`src/rtl/lb_rtc_rgs.sv`:
```
// lb_rtc_rgs: localbus register bank for the 1588 RTC (load/adjust, capture, timestamp FIFO).
// Optional LB_RTC_RGS_OVF_CNT_EN adds a saturating dropped-timestamp counter at 0x3C.
module lb_rtc_rgs #(
  parameter int          TS_AW      = 3,
  parameter logic [31:0] RST_PERIOD = 32'h0800_0000
) (
  input  logic        clk,
  input  logic        rst_n,
  input  logic        wr_in,
  input  logic        rd_in,
  input  logic [7:0]  addr_in,
  input  logic [31:0] data_in,
  output logic [31:0] data_out,
  output logic        rtc_time_ld,
  output logic        rtc_period_ld,
  output logic [47:0] rtc_time_sec,
  output logic [31:0] rtc_time_nsc,
  output logic [31:0] rtc_period,
  input  logic [47:0] rtc_sec_in,
  input  logic [31:0] rtc_nsc_in,
  input  logic        ts_valid,
  input  logic [31:0] ts_sec,
  input  logic [31:0] ts_nsc,
  input  logic [31:0] ts_info,
  output logic        ts_irq
);
  localparam int DEPTH = 1 << TS_AW;
  logic [5:0]       a;
  logic             unused_addr;
  logic [15:0]      sec_h_q;
  logic [31:0]      sec_l_q, nsc_q, per_q, cap_nsc_q, dout_q, rdata;
  logic [47:0]      cap_sec_q;
  logic [2:0]       pls_q;
  logic [TS_AW-1:0] wp_q, rp_q;
  logic [TS_AW:0]   lvl_q, lvl_d;
  logic             ovf_q, ovf_d, empty, full, pop, push, drop;
  logic [95:0]      mem [DEPTH];
  logic [95:0]      head;
  assign a           = addr_in[7:2];
  assign unused_addr = ^addr_in[1:0];
  assign empty       = lvl_q == '0;
  assign full        = lvl_q == (TS_AW+1)'(DEPTH);
  assign pop         = rd_in && a == 6'h0E && !empty;
  assign push        = ts_valid && (!full || pop);
  assign drop        = ts_valid && full && !pop;
  assign head        = empty ? 96'b0 : mem[rp_q];
  assign lvl_d       = lvl_q + (TS_AW+1)'(push) - (TS_AW+1)'(pop);
  // a W1C clear loses to an overflow event in the same cycle
  assign ovf_d       = drop | (ovf_q & ~(wr_in && a == 6'h01 && data_in[2]));
  assign data_out      = dout_q;
  assign rtc_time_ld   = pls_q[0];
  assign rtc_period_ld = pls_q[1];
  assign rtc_time_sec  = {sec_h_q, sec_l_q};
  assign rtc_time_nsc  = nsc_q;
  assign rtc_period    = per_q;
  assign ts_irq        = !empty;
`ifdef LB_RTC_RGS_OVF_CNT_EN
  logic [15:0] ocnt_q, ocnt_d;
  assign ocnt_d = (wr_in && a == 6'h0F) ? {15'b0, drop} : ocnt_q + 16'(drop && ocnt_q != 16'hFFFF);
  always_ff @(posedge clk or negedge rst_n)
    if (!rst_n) ocnt_q <= '0;
    else ocnt_q <= ocnt_d;
`endif
  always_comb begin
    rdata = '0;
    case (a)
      6'h01: rdata = (32'(lvl_q) << 8) | {29'b0, ovf_q, full, empty};
      6'h04: rdata = {16'b0, sec_h_q};
      6'h05: rdata = sec_l_q;
      6'h06: rdata = nsc_q;
      6'h07: rdata = per_q;
      6'h08: rdata = {16'b0, cap_sec_q[47:32]};
      6'h09: rdata = cap_sec_q[31:0];
      6'h0A: rdata = cap_nsc_q;
      6'h0C: rdata = head[95:64];
      6'h0D: rdata = head[63:32];
      6'h0E: rdata = head[31:0];
`ifdef LB_RTC_RGS_OVF_CNT_EN
      6'h0F: rdata = {16'b0, ocnt_q};
`endif
      default: rdata = '0;
    endcase
  end
  always_ff @(posedge clk or negedge rst_n)
    if (!rst_n) begin
      sec_h_q   <= '0;
      sec_l_q   <= '0;
      nsc_q     <= '0;
      per_q     <= RST_PERIOD;
      cap_sec_q <= '0;
      cap_nsc_q <= '0;
      pls_q     <= '0;
      dout_q    <= '0;
      wp_q      <= '0;
      rp_q      <= '0;
      lvl_q     <= '0;
      ovf_q     <= 1'b0;
    end else begin
      pls_q <= (wr_in && a == 6'h00) ? data_in[2:0] : 3'b0;
      if (wr_in && a == 6'h04) sec_h_q <= data_in[15:0];
      if (wr_in && a == 6'h05) sec_l_q <= data_in;
      if (wr_in && a == 6'h06) nsc_q <= data_in;
      if (wr_in && a == 6'h07) per_q <= data_in;
      if (pls_q[2]) begin
        cap_sec_q <= rtc_sec_in;
        cap_nsc_q <= rtc_nsc_in;
      end
      if (rd_in) dout_q <= rdata;
      if (pop) rp_q <= rp_q + 1'b1;
      if (push) wp_q <= wp_q + 1'b1;
      lvl_q <= lvl_d;
      ovf_q <= ovf_d;
    end
  always_ff @(posedge clk)
    if (push) mem[wp_q] <= {ts_sec, ts_nsc, ts_info};
endmodule

```
`config.mk`:
```
export PLATFORM = ihp-sg13g2
export DESIGN_NAME = lb_rtc_rgs
export DESIGN_NICKNAME = d
export VERILOG_FILES = /design/src/rtl/lb_rtc_rgs.sv
export SDC_FILE = /design/constraint.sdc
export NUM_CORES = 1
export LEC_CHECK = 0
export ABC_AREA = 1
export ABC_CLOCK_PERIOD_IN_PS = 2500
export BUFFER_PORTS_ARGS = -buffer_cell sg13g2_buf_2
export CAP_MARGIN = 10
export CORE_ASPECT_RATIO = 0.75
export CORE_MARGIN = 35
export CORE_UTILIZATION = 50
export CTS_CLUSTER_DIAMETER = 60
export DETAILED_ROUTE_END_ITERATION = 8
export PLACE_DENSITY = 0.71
export SETUP_SLACK_MARGIN = 0.05
export SLEW_MARGIN = 40
export SYNTH_ARGS = -nofsm -noshare
export SYNTH_HDL_FRONTEND = slang
export SYNTH_SLANG_ARGS = --single-unit
```
`constraint.sdc`:
```
create_clock -name clk -period 2.5 [get_ports clk]
set_input_delay 0.25 -clock clk [delete_from_list [all_inputs] [get_ports clk]]
set_output_delay 0.25 -clock clk [all_outputs]
set_load 0.01 [all_outputs]
```
==> reports/qor.yml, run 1 <==
syn_area_per_cell_sq_um: 17.1
crit_path_start_kind: "flip-flop"
ys.flop_type: "dfrbpq_1"
htreeDepth: 5
required_ns: 2.78
r2r_start: "rp_q[0]"
cts_root_buf: "buf_16"
track_usage: 0.106
ir_drop_mv: 30.2
skew_ns: 0.0191
hold_class: "input pin to flip-flop"
layout_commonest_cell: "nand2_1"
setup_violations: 0
io_buffer_count: 365
ys_seq_area_frac: 0.571
layout_min_cycle_time_ns: 2.11
clk_latency_ns: 0.41
swShare: 0.223
dr_total_vias: 39800
cp-end-kind: "flip-flop"
combPwrFrac: 0.174
well_tap_count: 0
diodes: 0
placed_area_sq_um: 94600
leakagePower_nw: 4810
tns_ns: 0
io_pins: 368
cellPowerDensity_nw_per_um2: 550
core_sq_um: 170000
antenna_found_initial: 0
fmaxAchievable_ghz: 0.475
arrival_ns: 2.38
r2r_setup_slack_ns: 0.39
clkPwrFrac: 0.273
slew_headroom: 0.776
dp_hpwl_microns: 157000
finalHoldViolCount: 0
area_delta_synth_final_pct: 21.3
cts_tree: "done"
seqPwrFrac: 0.553
fin_util: 0.614
r2r-end: "data_out[23]"
wire_per_inst_microns: 30.0
rsz0062_at_grt: "no"
period_share: 0.842
gp_congestion: 0.486
worstHoldEndpoint: "rtc_time_nsc[29]"
cts.sinks: 1006
cts_made_buffers: 178
slew_violations: 0
drv_fanout: 1
drc: 0
outcome: "finished, violations left"
fp.dieW_microns: 550
hp-start: "data_in[29]"
holdPathStages: 3
grt_pass1_vias: 40000
rows: 94
path_max_fanout: 8
cts_setup_buffers: 0
dieArea_sq_um: 236000
stdcell_area_sq_um: 105000
synth_cell_types: 31
tightest_slew_ns: 0.563
final_layout_size_suffix_gt1_frac: 0.0987
ff2ff_path_depth: 10
p_total_mw: 57.5
synth_area_sq_um: 86300
violations: "max-fanout violations"
synthesis.instances: 5048
yosysWarnings: 1
clk_pin_slew_ns: 0.03
clk_path_buf_depth: 4
grt_start_max_net_pins: 17
viasPerCell: 5.89
power.switching_mw: 12.8
drt-total-wl_microns: 202000
final_cell_mix: "1199 x nand2_1, 1006 x dfrbpq_1, 922 x o21ai_1"
first_pass_iters: 5
fin_nets: 6968
fp.dieH_microns: 430
first_iter_violations: 2065
critical_path_class: "flip-flop to flip-flop"
initial_core_util: 0.506
ys_seq_elements: 1006
grt_overflow: 0
grt_pass1_wl_microns: 297000
antenna_left: 0
p_int_mw: 44.7
maxCapViolations: 0
[registers in the layout, summed over array words and instances (netlist names)]
name          count
cap_nsc_q        32
rtc_time_nsc     32
pls_q             3
cap_sec_q        48
rp_q              3
sec_l_q          32
sec_h_q          16
lvl_q             4
wp_q              3
mem             768
ovf_q             1
rtc_period       32
data_out         32
[area by class of cell]
class	instances	area, sq um
inverter	183	1000
fill	8632	65800
sequential	1006	49300
tie	768	5570
multi-input combinational	3468	30200
timing repair buffer	1142	10300
clock inverter	7	47.2
clock buffer	183	8240
[critical path: stages, from the launching register on]
cell and delay [ns]:
dfrbpq_1 0.30, buf_1 0.33, buf_1 0.25, buf_1 0.20, nand2b_1 0.09, nand3_1 0.08
nand3_1 0.13, nand3_1 0.09, nand3_1 0.33, nand2_1 0.10, nand3_1 0.07
[what timing repair did]
item                                   CTS  global route
hold buffers                           100             2
endpoints found under the hold margin  129             4
gates resized for setup                  0             0
[Yosys cell counts, types with 50 or more instances]
cell type | n | share of area
a22oi_1 | 120 | 0.015
buf_4 | 74 | 0.012
dfrbpq_1 | 1006 | 0.57
nand3_1 | 543 | 0.057
nand2_1 | 1199 | 0.10
inv_1 | 180 | 0.011
nand2b_1 | 376 | 0.040
buf_2 | 50 | 0.0053
buf_8 | 55 | 0.015
a21oi_1 | 138 | 0.015
o21ai_1 | 922 | 0.097
buf_1 | 173 | 0.015
mux2_1 | 61 | 0.013
[metrics by stage]
step | worst slack [ns] | hold WS [ns] | instances
3_3_place_gp | 0.261 | 0.275 | 6465
4_1_cts | 0.345 | 0.000473 | 6755
6_report | 0.394 | 0.0784 | 6757
3_5_place_dp | 0.257 | 0.279 | 6465
2_1_floorplan | 0.992 | 0.264 | 5815
5_1_grt | 0.171 | 0.00653 | 6757
[cell families after synthesis]
group | count (synthesis) | share of synthesized area
multiplexers | 61 | 0.0128
AO/OA/AOI/OAI | 1185 | 0.127
XOR/XNOR | 9 | 0.00151
other | 1 | 0.0000841
AND/OR/NAND/NOR | 2213 | 0.208
buffers and inverters | 573 | 0.0789
flip-flops | 1006 | 0.571
[worst max-delay path by stage]
stage	startpoint	end	slack, ns	depth (start not counted)
CTS	rp_q[1]	data_out[13]	0.34	11
finish	rp_q[0]	data_out[23]	0.39	10
detailed placement	addr_in[6]	mem[5][70]	0.26	13
global route	rp_q[0]	data_out[11]	0.17	12
floorplan	addr_in[2]	mem[1][10]	0.99	15
global placement	addr_in[3]	mem[5][70]	0.26	14
[metal layers]
metal,track usage,wire [microns],vias to the layer above
Metal5,0,105,-
Metal4,0.00513,8690,13
Metal3,0.177,91300,1020
Metal2,0.250,102000,18400
Metal1,-,-,20400
[power groups by stage]
stage | combinational [mW] | sequential, mW | clock [mW]
final | 10.0 | 31.8 | 15.7
after global routing | 11.2 | 32.2 | 16.3
after CTS | 9.92 | 31.8 | 15.7
after detailed placement | 9.72 | 31.9 | 0
after global placement | 9.37 | 31.8 | 0
after floorplan | 7.76 | 31.3 | 0
(Power assumes the default switching activity.)
==> run 2: changes to the inputs <==
Settings changed: ABC_CLOCK_PERIOD_IN_PS 2500 to 2009.
Clock period 2.5 ns to 2.01 ns, I/O delays scaled along.
==> run 2 against run 1 <==
  * The flow still finishes with violations (max-fanout violations)
  * Sequential power increased by 25%
  * Worst hold slack improved by 0.040 ns
  * Combinational power grew 28%
  * Clock skew fell by 0.010 ns
  * Die area unchanged
  * Utilization is 0.87 points higher
  * Setup slack lost 0.25 ns
  * Register-to-register slack lost 0.25 ns
  * Clock-buffer cell count fell by 4
  * Cell count grew 1.5%
  * Clock power increased by 22%
  * Non-clock buffer count increased by 100
  * Critical endpoint is now data_out[12]
  * Largest cell class unchanged
==> reports/qor.yml, run 2 (synthesis results as in run 1) <==
outcome: "finished, violations left"
violations: "max-fanout violations"
dp_hpwl_microns: 159000
diodes: 0
grt_start_max_net_pins: 17
io_pins: 368
fp.dieW_microns: 550
cts_root_buf: "buf_16"
first_pass_iters: 5
antenna_left: 0
maxCapViolations: 0
cts_made_buffers: 177
skew_ns: 0.00910
largest_reg_flops: 768
holdWs_ns: 0.119
path_max_fanout: 8
dr_total_vias: 40600
layout_commonest_cell: "nand2_1"
antenna_found_initial: 0
final_cell_mix: "1199 x nand2_1, 1004 x dfrbpq_1, 922 x o21ai_1"
arrival_ns: 2.15
setup_slack_ns: 0.143
wire_per_inst_microns: 30.2
clk_latency_ns: 0.41
cts_tree: "done"
required_ns: 2.30
initial_core_util: 0.506
fmaxAchievable_ghz: 0.536
drc: 0
grt_pass1_vias: 40800
p_total_mw: 71.7
well_tap_count: 0
dieArea_sq_um: 236000
drv_fanout: 1
tightest_slew_ns: 0.383
ir_drop_mv: 37.2
cts.sinks: 1006
clk_path_buf_depth: 4
period_share: 0.929
clk_pin_slew_ns: 0.02
cp-end-kind: "flip-flop"
track_usage: 0.109
core_sq_um: 170000
fp.dieH_microns: 430
grt_overflow: 0
finalHoldViolCount: 0
fill_cells: 8481
fin_nets: 7067
slew_headroom: 0.847
io_buffer_count: 365
htreeDepth: 5
drt-total-wl_microns: 207000
setup_violations: 0
top_regs: "mem: 768 flops, cap_sec_q: 48 flops"
hold_class: "input pin to flip-flop"
final_layout_size_suffix_gt1_frac: 0.113
area_delta_synth_final_pct: 23.0
cellPowerDensity_nw_per_um2: 676
rsz0062_at_grt: "yes"
grt_pass1_wl_microns: 304000
rows: 94
leakagePower_nw: 4760
gp_congestion: 0.495
top_register: "mem"
pre_cts_slack_ns: -0.0551
layout_min_cycle_time_ns: 1.87
viasPerCell: 5.92
first_iter_violations: 2367
critical_path_class: "flip-flop to flip-flop"
crit_path_start_kind: "flip-flop"
slew_violations: 0
## run 2: cell types whose count changed in the layout (fill, tap and decap cells not counted), sizes merged
cell	change
inv	+2
buf	+81
dlygate4sd3	+15
## run 2: layer usage
| layer | GRT usage | wire, microns |
|---|---|---|
| Metal4 | 0.00538 | 9880 |
| Metal3 | 0.181 | 93100 |
| Metal5 | 0 | 87 |
| Metal2 | 0.255 | 104000 |
## run 2: through the flow
stage | cell area (sq um) | TNS, ns | utilization | instances
finish | 106000 | 0 | 0.623 | 6855
global placement | 96000 | -1.35 | 0.563 | 6546
CTS | 106000 | 0 | 0.622 | 6852
global route | 106000 | 0 | 0.623 | 6855
detailed placement | 96000 | -1.19 | 0.563 | 6548
floorplan | 91800 | 0 | - | 5815
## run 2: layout make-up
| cell class | count | area [sq um] | share of cell area |
|---|---|---|---|
| clock buffer | 179 | 8080 | 0.0761 |
| inverter | 183 | 1000 | 0.00944 |
| timing repair buffer | 1242 | 11900 | 0.112 |
| tie | 768 | 5570 | 0.0525 |
| clock inverter | 9 | 54.4 | 0.000513 |
| sequential | 1006 | 49300 | 0.465 |
| multi-input combinational | 3468 | 30200 | 0.284 |
## run 2: where the power goes
group / total (mW) / internal (mW) / switching (mW)
Combinational: 12.8 / 5.57 / 7.27
Clock: 19.2 / 12.9 / 6.31
Sequential: 39.6 / 37.2 / 2.47
Total: 71.7 / 55.6 / 16.1
## run 2: critical path, cell delays in order, from the launching register on
cell and delay, ns:
dfrbpq_1 0.19, inv_1 0.11, buf_1 0.28, buf_1 0.19, buf_1 0.21, nand3_1 0.17
nand3_1 0.07, nand3_1 0.24, nand3_1 0.16, nand2_1 0.08, nand3_1 0.04
## run 2: final timing paths
kind / startpoint / end / slack (ns) / depth (start not counted)
max reg2reg: rp_q[1] / data_out[12] / 0.14 / 10
min: ts_sec[26] / mem[2][90] / 0.12 / 3
max: rp_q[1] / data_out[12] / 0.14 / 10
min in group asynchronous: rst_n / pls_q[2] / 0.42 / 2
min reg2reg: mem[0][69] / mem[0][69] / 0.28 / 2
max in group asynchronous: rst_n / cap_nsc_q[22] / 0.85 / 5
## run 2: repair_timing
item	4_1_cts	5_1_grt
hold endpoints to repair	193	2
gates resized for setup	1	9
setup endpoints to repair	1	72
setup buffers	0	2
pin swaps	0	3
hold buffers	116	1
==> run 3: changes to the inputs <==
Settings changed: PLACE_DENSITY 0.71 to 0.82, REMOVE_ABC_BUFFERS set to 1.
==> run 3 against run 2 <==
  * The flow still finishes with violations (max-fanout violations)
  * Via count rose by 2.4%
  * Worst hold slack got worse by 0.054 ns
  * Clock power barely moved
  * Fmax rose by 4.1%
  * Combinational power barely moved
  * Sequential power barely moved
  * First-iteration DRC count rose by 25%
  * Utilization fell by 0.59 points
  * Wire length rose by 4.5%
  * Setup slack improved by 0.073 ns
  * Cell area fell by 0.95%
  * Critical path depth did not move
  * Critical endpoint is now data_out[15]
  * Largest cell class unchanged
  * Highest routed layer unchanged
==> reports/qor.yml, run 3 (synthesis results as in run 1) <==
drv_fanout: 1
wire_per_inst_microns: 31.9
fmaxAchievable_ghz: 0.557
cts_root_buf: "buf_16"
period_share: 0.893
layout_min_cycle_time_ns: 1.79
grt_pass1_wl_microns: 317000
placedCellCount: 6489
top_regs: "mem: 768 flops, cap_sec_q: 48 flops"
outcome: "finished, violations left"
violations: "max-fanout violations"
tightest_slew_ns: 0.442
hp-start: "rtc_sec_in[11]"
swShare: 0.229
rsz0062_at_grt: "no"
area_delta_synth_final_pct: 21.8
dp_hpwl_microns: 161000
worstSetupStartpoint: "rp_q[0]"
first_pass_iters: 5
dr_total_vias: 41600
grt_overflow: 0
rows: 94
clk_latency_ns: 0.40
antenna_found_initial: 2
viasPerCell: 6.12
maxCapViolations: 0
required_ns: 2.28
cts_setup_buffers: 0
holdPathStages: 2
drt-total-wl_microns: 216000
clk_pin_slew_ns: 0.02
io_pins: 368
cellPowerDensity_nw_per_um2: 685
diodes: 0
initial_core_util: 0.506
finalHoldViolCount: 0
multi_input_area_sq_um: 30200
slew_headroom: 0.824
critical_path_class: "flip-flop to flip-flop"
r2r_start: "rp_q[0]"
io_buffer_count: 365
well_tap_count: 0
combPwrFrac: 0.179
largest_reg_flops: 768
seqPwrFrac: 0.553
core_sq_um: 170000
cts.sinks: 1006
final_layout_size_suffix_gt1_frac: 0.106
p_int_mw: 55.4
track_usage: 0.114
leakagePower_nw: 4860
cp-end-kind: "flip-flop"
clkPwrFrac: 0.268
top_register: "mem"
cts_tree: "done"
cts_made_buffers: 177
final_cell_mix: "1198 x nand2_1, 1006 x dfrbpq_1, 922 x o21ai_1"
drc: 0
path_max_fanout: 8
ir_drop_mv: 21.6
gp_congestion: 0.559
clk_path_buf_depth: 4
power.switching_mw: 16.5
stdcell_count: 6786
layout_commonest_cell: "nand2_1"
slew_violations: 0
regArea_sq_um: 49300
arrival_ns: 2.07
fin_nets: 6999
crit_path_start_kind: "flip-flop"
grt_start_max_net_pins: 17
grt_pass1_vias: 41200
fp.dieW_microns: 550
pre_cts_slack_ns: 0.00555
dieArea_sq_um: 236000
fp.dieH_microns: 430
htreeDepth: 5
setup_violations: 0
hold_class: "input pin to flip-flop"
skew_ns: 0.00969
antenna_left: 0
fill_cells: 8240
first_iter_violations: 2965
setup_slack_ns: 0.216
ff2ff_path_depth: 10
run 3: changes by cell type in the layout (fill, tap and decap cells not counted), moves of 2 or more:
cell           change
dfrbpq_2           -2
buf_2             -15
buf_1              -4
dlygate4sd3_1      -7
buf_8             -14
inv_1              -3
buf_4             -27
dfrbpq_1           +2
run 3: path summary, 6_finish.rpt:
check / endpoint / slack, ns
worst min-delay path: cap_sec_q[11] / 0.06
max in group asynchronous: rtc_time_nsc[26] / 0.76
min in group asynchronous: cap_nsc_q[15] / 0.43
worst min register to register: mem[0][22] / 0.28
worst max register to register: data_out[15] / 0.22
worst max-delay path: data_out[15] / 0.22
run 3: timing repair:
action	CTS	global route
resized for setup	1	9
hold buffers	110	0
endpoints found under the hold margin	169	0
setup endpoints to repair	2	16
run 3: area by class of cell:
cell class / count / area share
clock buffers: 180 / 0.0771
clock inverters: 7 / 0.000397
inverters: 183 / 0.00957
multi-input cells: 3468 / 0.287
flip-flops and latches: 1006 / 0.469
tie cells: 768 / 0.0531
repair buffers: 1174 / 0.104
run 3: routing by layer:
layer / routed length, microns / up-vias / global-route usage
Metal1: - / 20400 / -
Metal3: 97900 / 1716 / 0.188
Metal5: 235 / - / 0
Metal2: 104000 / 19400 / 0.267
Metal4: 13600 / 32 / 0.00856
run 3: critical path: stages, from the launching register on:
cell,delay [ns]
dfrbpq_1,0.31
buf_1,0.25
buf_1,0.25
buf_1,0.25
nand2b_1,0.09
nand3_1,0.07
nand3_1,0.13
nand3_1,0.09
nand3_1,0.09
nand2_1,0.07
nand3_1,0.07
run 3: stage by stage:
step	instance area [sq um]	utilization	hold slack (ns)	TNS [ns]	power (mW)
after CTS	105000	0.617	0.0123	0	71.5
final	105000	0.617	0.0643	0	71.9
after global routing	105000	0.617	0.0235	0	74.4
after global placement	95100	0.558	0.274	0	51.1
after floorplan	86000	-	0.266	-1845.91	48.5
after detailed placement	95100	0.558	0.279	0	52.0
run 3: power by group through the flow:
stage / clock, mW / combinational [mW] / sequential, mW
2_1_floorplan: 0 / 9.34 / 39.2
5_1_grt: 20.0 / 14.3 / 40.2
3_3_place_gp: 0 / 11.6 / 39.6
4_1_cts: 19.2 / 12.6 / 39.7
3_5_place_dp: 0 / 12.2 / 39.8
6_report: 19.3 / 12.8 / 39.8
